## config.mk

```make
export PLATFORM = ihp-sg13g2
export DESIGN_NAME = pc_stack_unit
export DESIGN_NICKNAME = d
export VERILOG_FILES = /design/src/rtl/pc_stack_unit.sv
export SDC_FILE = /design/constraint.sdc
export NUM_CORES = 1
export LEC_CHECK = 0
export ABC_AREA = 1
export BUFFER_PORTS_ARGS = -buffer_cell sg13g2_buf_2
export CAP_MARGIN = 0
export CORE_AREA = 30 30 140 143
export DETAILED_ROUTE_END_ITERATION = 8
export DIE_AREA = 0 0 170 173
export HOLD_SLACK_MARGIN = 0.08
export PLACE_DENSITY = 0.59
export SYNTH_ARGS = -nofsm -noshare
export SYNTH_HDL_FRONTEND = slang
export SYNTH_SLANG_ARGS = --single-unit
export TNS_END_PERCENT = 30
```

## constraint.sdc

```tcl
create_clock -name clock -period 1.35 [get_ports clock]
set_clock_uncertainty 0.2 [all_clocks]
set_input_delay 0.135 -clock clock [delete_from_list [all_inputs] [get_ports clock]]
set_output_delay 0.135 -clock clock [all_outputs]
set_load 0.05 [all_outputs]
```

## src/rtl/pc_stack_unit.sv

```systemverilog
// Program-counter unit: selects the next fetch address (INC/JUMP/BRANCH/CALL/RET)
// and keeps return addresses in a circular LIFO with sticky overflow/underflow.
module pc_stack_unit #(
    parameter int unsigned            ADDR_WIDTH  = 8,
    parameter logic [ADDR_WIDTH-1:0]  RESET_ADDR  = '0,
    parameter int unsigned            STACK_DEPTH = 4,
    parameter int unsigned            CNT_WIDTH   = $clog2(STACK_DEPTH + 1)
) (
    input  logic                  clock,
    input  logic                  reset_n,
    input  logic                  enable,
    input  logic [2:0]            op,
    input  logic                  cond,
    input  logic [ADDR_WIDTH-1:0] target,
    input  logic [ADDR_WIDTH-1:0] offset,
    output logic [ADDR_WIDTH-1:0] current_address,
    output logic [CNT_WIDTH-1:0]  stack_count,
    output logic                  overflow,
    output logic                  underflow
);

    typedef enum logic [2:0] {
        OP_INC    = 3'b000,
        OP_JUMP   = 3'b001,
        OP_BRANCH = 3'b010,
        OP_CALL   = 3'b011,
        OP_RET    = 3'b100
    } op_e;

    localparam int unsigned           PTR_WIDTH = (STACK_DEPTH > 1) ? $clog2(STACK_DEPTH) : 1;
    localparam logic [PTR_WIDTH-1:0]  LAST_PTR  = PTR_WIDTH'(STACK_DEPTH - 1);
    localparam logic [CNT_WIDTH-1:0]  FULL_CNT  = CNT_WIDTH'(STACK_DEPTH);

    logic [ADDR_WIDTH-1:0] stack_mem [STACK_DEPTH];
    logic [PTR_WIDTH-1:0]  wr_ptr;
    logic [PTR_WIDTH-1:0]  rd_ptr;
    logic [PTR_WIDTH-1:0]  wr_ptr_inc;
    logic [ADDR_WIDTH-1:0] seq_addr;
    logic [ADDR_WIDTH-1:0] next_addr;
    logic                  push;
    logic                  pop;
    logic                  ret_empty;
    logic                  stack_full;
    logic                  stack_empty;

    // wr_ptr names the slot the next CALL writes; the top entry sits just below it.
    assign rd_ptr      = (wr_ptr == '0) ? LAST_PTR : wr_ptr - PTR_WIDTH'(1);
    assign wr_ptr_inc  = (wr_ptr == LAST_PTR) ? '0 : wr_ptr + PTR_WIDTH'(1);
    assign seq_addr    = current_address + ADDR_WIDTH'(1);
    assign stack_full  = (stack_count == FULL_CNT);
    assign stack_empty = (stack_count == '0);

    always_comb begin
        next_addr = current_address;
        push      = 1'b0;
        pop       = 1'b0;
        ret_empty = 1'b0;
        if (enable) begin
            next_addr = seq_addr;
            case (op_e'(op))
                OP_JUMP:   next_addr = target;
                OP_BRANCH: if (cond) next_addr = current_address + offset;
                OP_CALL: begin
                    next_addr = target;
                    push      = 1'b1;
                end
                OP_RET: begin
                    if (stack_empty) begin
                        ret_empty = 1'b1;
                    end else begin
                        next_addr = stack_mem[rd_ptr];
                        pop       = 1'b1;
                    end
                end
                default: next_addr = seq_addr;
            endcase
        end
    end

    always_ff @(posedge clock or negedge reset_n) begin
        if (!reset_n) begin
            current_address <= RESET_ADDR;
            stack_count     <= '0;
            wr_ptr          <= '0;
            overflow        <= 1'b0;
            underflow       <= 1'b0;
        end else begin
            current_address <= next_addr;
            if (push) begin
                // A full stack keeps its count; the write simply replaces the oldest slot.
                wr_ptr <= wr_ptr_inc;
                if (stack_full) overflow <= 1'b1;
                else            stack_count <= stack_count + CNT_WIDTH'(1);
            end else if (pop) begin
                wr_ptr      <= rd_ptr;
                stack_count <= stack_count - CNT_WIDTH'(1);
            end
            if (ret_empty) underflow <= 1'b1;
        end
    end

    // Stack contents need no reset; validity is tracked by stack_count alone.
    always_ff @(posedge clock) begin
        if (push) stack_mem[wr_ptr] <= seq_addr;
    end

endmodule

```

==> results of run 1 <==
-- per-stage QoR --
stage,total power [mW],instances
final,5.258,470
after global routing,5.571,470
after CTS,5.160,449
after detailed placement,4.479,408
after global placement,4.446,408
after floorplan,3.952,328
-- layout make-up --
| type | count | area, um^2 | share of cell area (%) |
|---|---|---|---|
| multi-input cells | 213 | 2156 | 34.14 |
| repair buffers | 131 | 1237 | 19.60 |
| flip-flops and latches | 47 | 2312 | 36.61 |
| inverters | 31 | 197.8 | 3.132 |
| clock inverters | 1 | 5.443 | 0.08621 |
| clock buffers | 15 | 174.2 | 2.759 |
| tie cells | 32 | 232.2 | 3.678 |
-- metal layers --
metal | vias to the layer above | track usage (%)
Metal3 | 45 | 7.730
Metal2 | 1146 | 11.50
Metal5 | - | 0
Metal1 | 1352 | -
Metal4 | 0 | 0
-- flip-flops by register name (all words and copies together), names as in the netlist --
signal and count:
stack_mem 32, current_address 8, stack_count 3, wr_ptr 2, overflow 1, underflow 1
-- worst paths after layout --
check / start / end / slack (ns) / cells past startpoint
setup / recovery: current_address[1] / current_address[1] / -0.06 / 14
hold / removal: offset[4] / current_address[4] / 0.1 / 4
setup reg to reg: current_address[1] / current_address[1] / -0.06 / 14
hold reg to reg: underflow / underflow / 0.1 / 1
max in group asynchronous: reset_n / current_address[1] / 0.43 / 3
min in group asynchronous: reset_n / stack_count[0] / 0.32 / 2
-- critical path: cells and delay by family, from the launching register on --
| kind | cells | cell delay [ns] |
|---|---|---|
| buffers and inverters | 13 | 0.81 |
| DFF | 1 | 0.21 |
| AOI/OAI and AO/OA | 1 | 0.07 |
-- cells by family after synthesis --
| kind of cell | synth area share, % |
|---|---|
| buffers and inverters | 5.965 |
| muxes | 1.549 |
| AOI/OAI and AO/OA | 16.64 |
| DFF | 49.16 |
| other | 0.1549 |
| xor gates and xnor gates | 4.958 |
| and+or+nand+nor | 21.58 |
-- synth_stat cells --
master	number
nor4_1	6
a21oi_1	39
nor2b_1	10
nor2_1	39
nor3_2	2
buf_1	2
inv_2	5
nand2b_1	4
inv_4	3
xnor2_1	9
buf_8	3
or2_1	1
and3_1	3
nand3_1	4
nor3_1	2
xor2_1	7
nand3b_1	2
tiehi	1
mux2_1	4
a21oi_2	3
nor4_2	1
a221oi_1	1
inv_1	23
nand2_2	11
nor2_2	5
dfrbpq_1	47
nand2_1	23
nor2b_2	1
o21ai_1	13
a22oi_1	23
-- report_power, final --
group          internal (mW)  total, mW  switching, mW
Combinational          0.708       1.69          0.985
Sequential              2.71       2.95          0.241
Clock                  0.297      0.618          0.321
-- what timing repair did --
item / 4_1_cts / 5_1_grt
gates cloned: 0 / 0
pin swaps: 4 / 5
hold endpoints to repair: 21 / 0
resized for setup: 3 / 17
hold buffers: 17 / 0
setup buffers: 8 / 21
setup endpoints to repair: 8 / 21
==> results.toml, run 1 <==
[run_status]
status = "finished, violations left"
violations = "negative setup slack"

[critical_path]
crit_chain = "inv_2 > buf_1 > buf_1 > buf_1 > buf_1 > buf_1 > buf_1 > buf_1 > buf_1 > buf_1 > buf_1 > buf_1 > buf_1 > a22oi_1"
crit_arrival_ns = 1.32
cp_max_fo = 4
slowest_stage = "dfrbpq_2"
slowest_delay_ns = 0.21
worstPathRequired_ns = 1.25
start_kind = "flop"
endpoint_kind = "flop"
worst-setup-path-type = "flop to flop"
crit_top_cell = "buf_1"

[timing]
maxSlewViolCount = 0
hold_violations = 0
worst_slew_pin_slew_ns = 0.2192
period_minus_slack_ns = 1.415
fmax_mhz = 706.7
rsz0062_at_grt = "true"
final-setup-viol-count = 4
fin_tns_setup_ns = -0.1103
holdWs_ns = 0.09675
fanout_violations = 0
max_slew_margin_pct = 91.26
period_share_pct = 104.8
setup_slack_ns = -0.06495

[flow_run]
maxCapViolCount = 0

[route]
wl_metal3_um = 4603
wl_um = 10310
wl_metal4_um = 254
wl_per_cell_um = 21.93
num_vias = 2543
drcViolationCount = 0
wl_metal2_um = 5449
viasPerCell = 5.411
dr.pass1.iters = 4
antenna_left = 0
highest_layer = "Metal4"
drt_iter0_drc = 112

[floorplanning]
n_tap_cell = 0
die_width_um = 170
core_area_um2 = 12000
die_h_um = 173
fp-row-count = 29
num_io_pins = 36
dieArea_um2 = 29410
initial_core_util_pct = 39.05

[yosys]
yosys_warnings = 1
synth.avg_cell_area_um2 = 15.77
netlist_area_um2 = 4685
synth_top_area_cell = "dfrbpq_1"
syn_inst = 297
synth.area.top_cells = "dfrbpq_1 49%, a21oi_1 7.6%, nor2_1 6.0%"
yosysUniqueCellTypes = 30
ys_seq_elements = 47
synth.top_cell.area_share_pct = 49.16
ys_seq_area_share_pct = 49.16

[grt]
grt_antenna_before_repair = 0
grt_usage_pct = 4.719
grt_first_pass_wirelength_um = 15850
grt_max_degree = 9
grt_pass1_vias = 2586
grt_overflow = 0

[placed_design]
place_congestion = 0.5026
postPlaceCellArea_um2 = 5572
io_buffers = 35
hpwl_um = 7473
pre_cts_ws_ns = -0.03206

[clock_tree]
cts_root_buffer = "buf_4"
htreeDepth = 3
clock-sinks = 47
cts_tree = "built"
clk_pin_slew_ns = 0.05
clock_latency_ns = 0.23
numCtsBuffers = 9
clockBufferDepth = 2

[pwr]
vdd_drop_max_mv = 10.92
power_density_nw_per_um2 = 832.8
leakagePower_nw = 387.3

[final_layout]
final_cell_area_um2 = 6314
drive_above_1_share_pct = 22.98
nets = 488
layout_commonest_cell = "buf_1"
n_antenna_cell = 0
fill_cells = 702
final_util_pct = 52.63
area_delta_synth_final_pct = 34.78
layout_common_cells = "71 x buf_1, 46 x buf_2, 42 x dfrbpq_1, 36 x nor2_1, 36 x a21oi_1"

[worst_hold_path]
hp-class = "input port to flop"
Power figures use the tool's default switching activity.
==> run 2, diff against run 1 <==
- RECOVER_POWER: unset -> 50
==> run 2 against run 1 <==
Effect of this change: the run still ends with negative setup slack unresolved; largest power group unchanged; clock-buffer cell count unchanged; clock power about the same; global-route usage unchanged; routed wire length increased by 0.16%; core utilization decreased by 0.14 points; first-iteration DRC count decreased by 8.9%; critical endpoint unchanged; non-clock buffer count unchanged.
==> results.toml, run 2 (synthesis results as in run 1) <==
[final_layout]
top_register = "stack_mem"
layout_commonest_cell = "buf_1"
layout_common_cells = "76 x buf_1, 42 x dfrbpq_1, 41 x buf_2, 36 x nor2_1, 36 x a21oi_1"
nets = 488
final_cell_area_um2 = 6298
reg_top3 = "stack_mem x32, current_address x8, stack_count x3"
largest_reg_flops = 32
multi_input_area_um2 = 2148
area_delta_synth_final_pct = 34.43
n_antenna_cell = 0
drive_above_1_share_pct = 21.70
final_util_pct = 52.50
fill_cells = 708
regArea_um2 = 2312

[route]
dr.pass1.iters = 4
drt_iter0_drc = 102
drcViolationCount = 0
viasPerCell = 5.421
wl_um = 10320
antenna_left = 0
num_vias = 2548
wl_per_cell_um = 21.96

[timing]
rsz0062_at_grt = "true"
worst_slew_pin_slew_ns = 0.3651
period_share_pct = 104.8
period_minus_slack_ns = 1.415
hold_violations = 0
maxSlewViolCount = 0
max_slew_margin_pct = 85.44
setup_slack_ns = -0.06521
holdWs_ns = 0.09613
final-setup-viol-count = 3
fin_tns_setup_ns = -0.1080
fmax_mhz = 706.6
fanout_violations = 0

[clock_tree]
cts_root_buffer = "buf_4"
htreeDepth = 3
clock-sinks = 47
clockBufferDepth = 2
cts_tree = "built"
clock_latency_ns = 0.23
numCtsBuffers = 9
clk_pin_slew_ns = 0.05

[critical_path]
worstPathRequired_ns = 1.26
r2r_end = "current_address[1]"
r2r_start = "current_address[1]"
crit_arrival_ns = 1.32
worst-setup-path-type = "flop to flop"
reg2reg_slack_ns = -0.07
cp_max_fo = 4
start_kind = "flop"
r2r_cells = 14
endpoint_kind = "flop"
worstSetupStartpoint = "current_address[1]"

[pwr]
p_int_mw = 3.702
leakagePower_nw = 387.2
swShare_pct = 29.46
pwr-share-seq_pct = 56.1
power.switching_mw = 1.546
pwr-share-clk_pct = 11.8
pwr-share-comb_pct = 32.0
vdd_drop_max_mv = 10.94
power_density_nw_per_um2 = 833.4

[placed_design]
postPlaceCellArea_um2 = 5572
place_congestion = 0.5026
hpwl_um = 7473
pre_cts_ws_ns = -0.03206
io_buffers = 35

[worst_hold_path]
hp-class = "input port to flop"
hold_path_depth = 4
hold_end = "current_address[4]"
hold_path.startpoint = "offset[4]"

[grt]
grt_antenna_before_repair = 0
grt-busiest-layer = "Metal2"
grt_overflow = 0
grt_first_pass_wirelength_um = 15850
grt_usage_pct = 4.719
grt_max_degree = 9
grt_pass1_vias = 2586
metal4_usage_pct = 0
grt_util_metal3_pct = 7.730
gr-usage-metal2_pct = 11.50

[floorplanning]
dieArea_um2 = 29410
n_tap_cell = 0
die_h_um = 173
die_width_um = 170
fp-row-count = 29
core_area_um2 = 12000
initial_core_util_pct = 39.05
num_io_pins = 36

[flow_run]
maxCapViolCount = 0

[run_status]
status = "finished, violations left"
violations = "negative setup slack"
[run 2: changes by cell type in the layout (fill, tap and decap cells not counted)]
cell and change:
buf_2 -5, nor3_2 -1, buf_1 +5, nor3_1 +1
[run 2: cell type report]
| cell class | instances | area share [%] |
|---|---|---|
| tie cells | 32 | 3.688 |
| repair buffers | 131 | 19.50 |
| clock buffers | 15 | 2.766 |
| clock inverters | 1 | 0.08643 |
| inverters | 31 | 3.140 |
| multi-input cells | 213 | 34.11 |
| flip-flops and latches | 47 | 36.70 |
[run 2: how the worst max path moves through the flow]
stage / slack [ns] / end
CTS: -0.006 / current_address[6]
detailed placement: -0.03 / current_address[7]
finish: -0.07 / current_address[1]
floorplan: -0.17 / current_address[7]
global placement: 0.0005 / current_address[7]
global route: -0.19 / current_address[1]
[run 2: timing repair]
action | 4_1_cts | 5_1_grt
endpoints found under the hold margin | 21 | 0
hold buffers | 17 | 0
gates resized for setup | 3 | 17
pin swaps | 4 | 5
endpoints found under the setup margin | 8 | 21
setup buffers | 8 | 21
[run 2: power by group through the flow]
stage | registers [mW] | logic (mW) | clock network [mW]
2_1_floorplan | 3.12 | 0.828 | 0
3_5_place_dp | 2.97 | 1.51 | 0
6_report | 2.95 | 1.68 | 0.621
5_1_grt | 3.00 | 1.87 | 0.691
4_1_cts | 2.95 | 1.57 | 0.638
3_3_place_gp | 2.96 | 1.49 | 0
[run 2: layer usage]
metal / wire length, um / part of all wire, %
Metal2: 5448 / 53
Metal3: 4577 / 44
Metal4: 290 / 2.8
Metal5: 5 / 0.048
[run 2: per-stage QoR]
step | instances | power [mW]
2_1_floorplan | 328 | 3.952
3_3_place_gp | 408 | 4.446
3_5_place_dp | 408 | 4.479
4_1_cts | 449 | 5.160
5_1_grt | 470 | 5.561
6_report | 470 | 5.249
[run 2: worst max-delay path: stages, from the launching register on]
cell,delay (ns)
dfrbpq_2,0.21
inv_2,0.04
buf_1,0.07
buf_1,0.06
buf_1,0.06
buf_1,0.06
buf_1,0.07
buf_1,0.07
buf_1,0.07
buf_1,0.06
buf_1,0.06
buf_1,0.06
buf_1,0.07
buf_1,0.06
a22oi_1,0.07
==> run 3, diff against run 2 <==
- BUFFER_PORTS_ARGS: -buffer_cell sg13g2_buf_2 -> unset
- DONT_BUFFER_PORTS: unset -> 1
- PLACE_DENSITY: 0.59 -> 0.55
==> run 3 against run 2 <==
Effect of this change: the run still ends with negative setup slack unresolved; total power down 2.8%; largest power group unchanged; clock power about the same; via count decreased by 9.3%; design area is 4.7% lower; hold slack lost 0.038 ns; fmax rose by 1.4%; critical path depth fell by 9.
==> results.toml, run 3 (synthesis results as in run 1) <==
[floorplanning]
initial_core_util_pct = 39.05
num_io_pins = 36
die_h_um = 173
fp-row-count = 29
dieArea_um2 = 29410
n_tap_cell = 0
die_width_um = 170
core_area_um2 = 12000

[clock_tree]
clockBufferDepth = 2
clk_pin_slew_ns = 0.05
cts_root_buffer = "buf_4"
clock-sinks = 47
clock_latency_ns = 0.24
htreeDepth = 3
numCtsBuffers = 9
cts_tree = "built"

[grt]
grt_usage_pct = 4.491
grt_pass1_vias = 2379
grt_overflow = 0
grt_antenna_before_repair = 0
grt_first_pass_wirelength_um = 14860
grt_max_degree = 16

[final_layout]
top_register = "stack_mem"
layout_common_cells = "54 x buf_1, 42 x dfrbpq_1, 38 x nor2_1, 35 x a21oi_1, 32 x tiehi"
regArea_um2 = 2312
layout_commonest_cell = "buf_1"
multi_input_area_um2 = 2172
reg_top3 = "stack_mem x32, current_address x8, stack_count x3"
fill_cells = 721
drive_above_1_share_pct = 15.80
largest_reg_flops = 32
final_util_pct = 50.03
area_delta_synth_final_pct = 28.12
n_antenna_cell = 0
nets = 442

[pwr]
leakagePower_nw = 404.2
vdd_drop_max_mv = 14.27
power_density_nw_per_um2 = 850.1

[route]
wl_um = 9689
drcViolationCount = 0
antenna_left = 0
num_vias = 2312
drt_iter0_drc = 95
dr.pass1.iters = 4
viasPerCell = 5.453
wl_per_cell_um = 22.85

[timing]
final-setup-viol-count = 3
period_share_pct = 103.4
maxSlewViolCount = 0
rsz0062_at_grt = "true"
max_slew_margin_pct = 84.84
worst_slew_pin_slew_ns = 0.3802
fanout_violations = 0
holdWs_ns = 0.05832
hold_violations = 0
period_minus_slack_ns = 1.396
setup_slack_ns = -0.04600
fmax_mhz = 716.3

[run_status]
status = "finished, violations left"
violations = "negative setup slack"

[placed_design]
place_congestion = 0.4905
hpwl_um = 7262
io_buffers = 0

[critical_path]
endpoint_kind = "flop"
start_kind = "flop"
cp_max_fo = 5
reg2reg_slack_ns = -0.05
worst-setup-path-type = "flop to flop"
crit_arrival_ns = 1.32
worstSetupStartpoint = "wr_ptr[1]"
r2r_start = "wr_ptr[1]"
worstPathRequired_ns = 1.27

[worst_hold_path]
hold_path.startpoint = "op[2]"
hp-class = "input port to flop"

[flow_run]
maxCapViolCount = 0
## run 3: final timing paths
check,cells after the start,endpoint
setup / recovery,5,stack_mem[3][5]
hold / removal,6,wr_ptr[1]
setup reg to reg,5,stack_mem[3][5]
hold reg to reg,2,stack_mem[2][0]
max in group asynchronous,3,stack_count[1]
min in group asynchronous,2,underflow
## run 3: final cells by class
type	count	area share, %
flip-flops and latches	47	38.51
multi-input cells	213	36.18
repair buffers	85	15.18
tie cells	32	3.869
inverters	31	3.265
clock buffers	15	2.902
clock inverters	1	0.09069
## run 3: what timing repair did
action,4_1_cts,5_1_grt
pin swaps,0,5
hold buffers,24,3
gates resized for setup,3,18
endpoints found under the hold margin,32,6
setup endpoints to repair,7,20
setup buffers,0,7
## run 3: power by group
| part | total [mW] | switching, mW | internal (mW) |
|---|---|---|---|
| Combinational | 1.49 | 0.880 | 0.611 |
| Clock | 0.622 | 0.325 | 0.297 |
| Sequential | 2.99 | 0.283 | 2.71 |
## run 3: worst max-delay path: stages (launching register included)
cell	delay, ns
dfrbpq_1	0.24
nand2_1	0.09
nor2_1	0.23
nor2_1	0.07
dlygate4sd3_1	0.39
a21oi_1	0.06
## run 3: routing by layer
metal / up-vias / GRT usage (%) / routed length (um)
Metal4: 0 / 0 / 199
Metal3: 30 / 7.397 / 4341
Metal2: 1017 / 10.89 / 5148
Metal1: 1265 / - / -
Metal5: - / 0 / 0
## run 3: per-stage QoR
step                instances  cell area (um^2)  power [mW]  setup slack [ns]  TNS (ns)
floorplan                 328              4917       3.952           -0.1713   -0.5035
global placement          372              5218       4.333          -0.06957   -0.1838
detailed placement        372              5218       4.359          -0.08309   -0.1538
CTS                       412              5804       5.067          -0.01578  -0.01578
global route              424              6002       5.396           -0.1487   -0.9642
finish                    424              6002       5.102          -0.04600  -0.09363
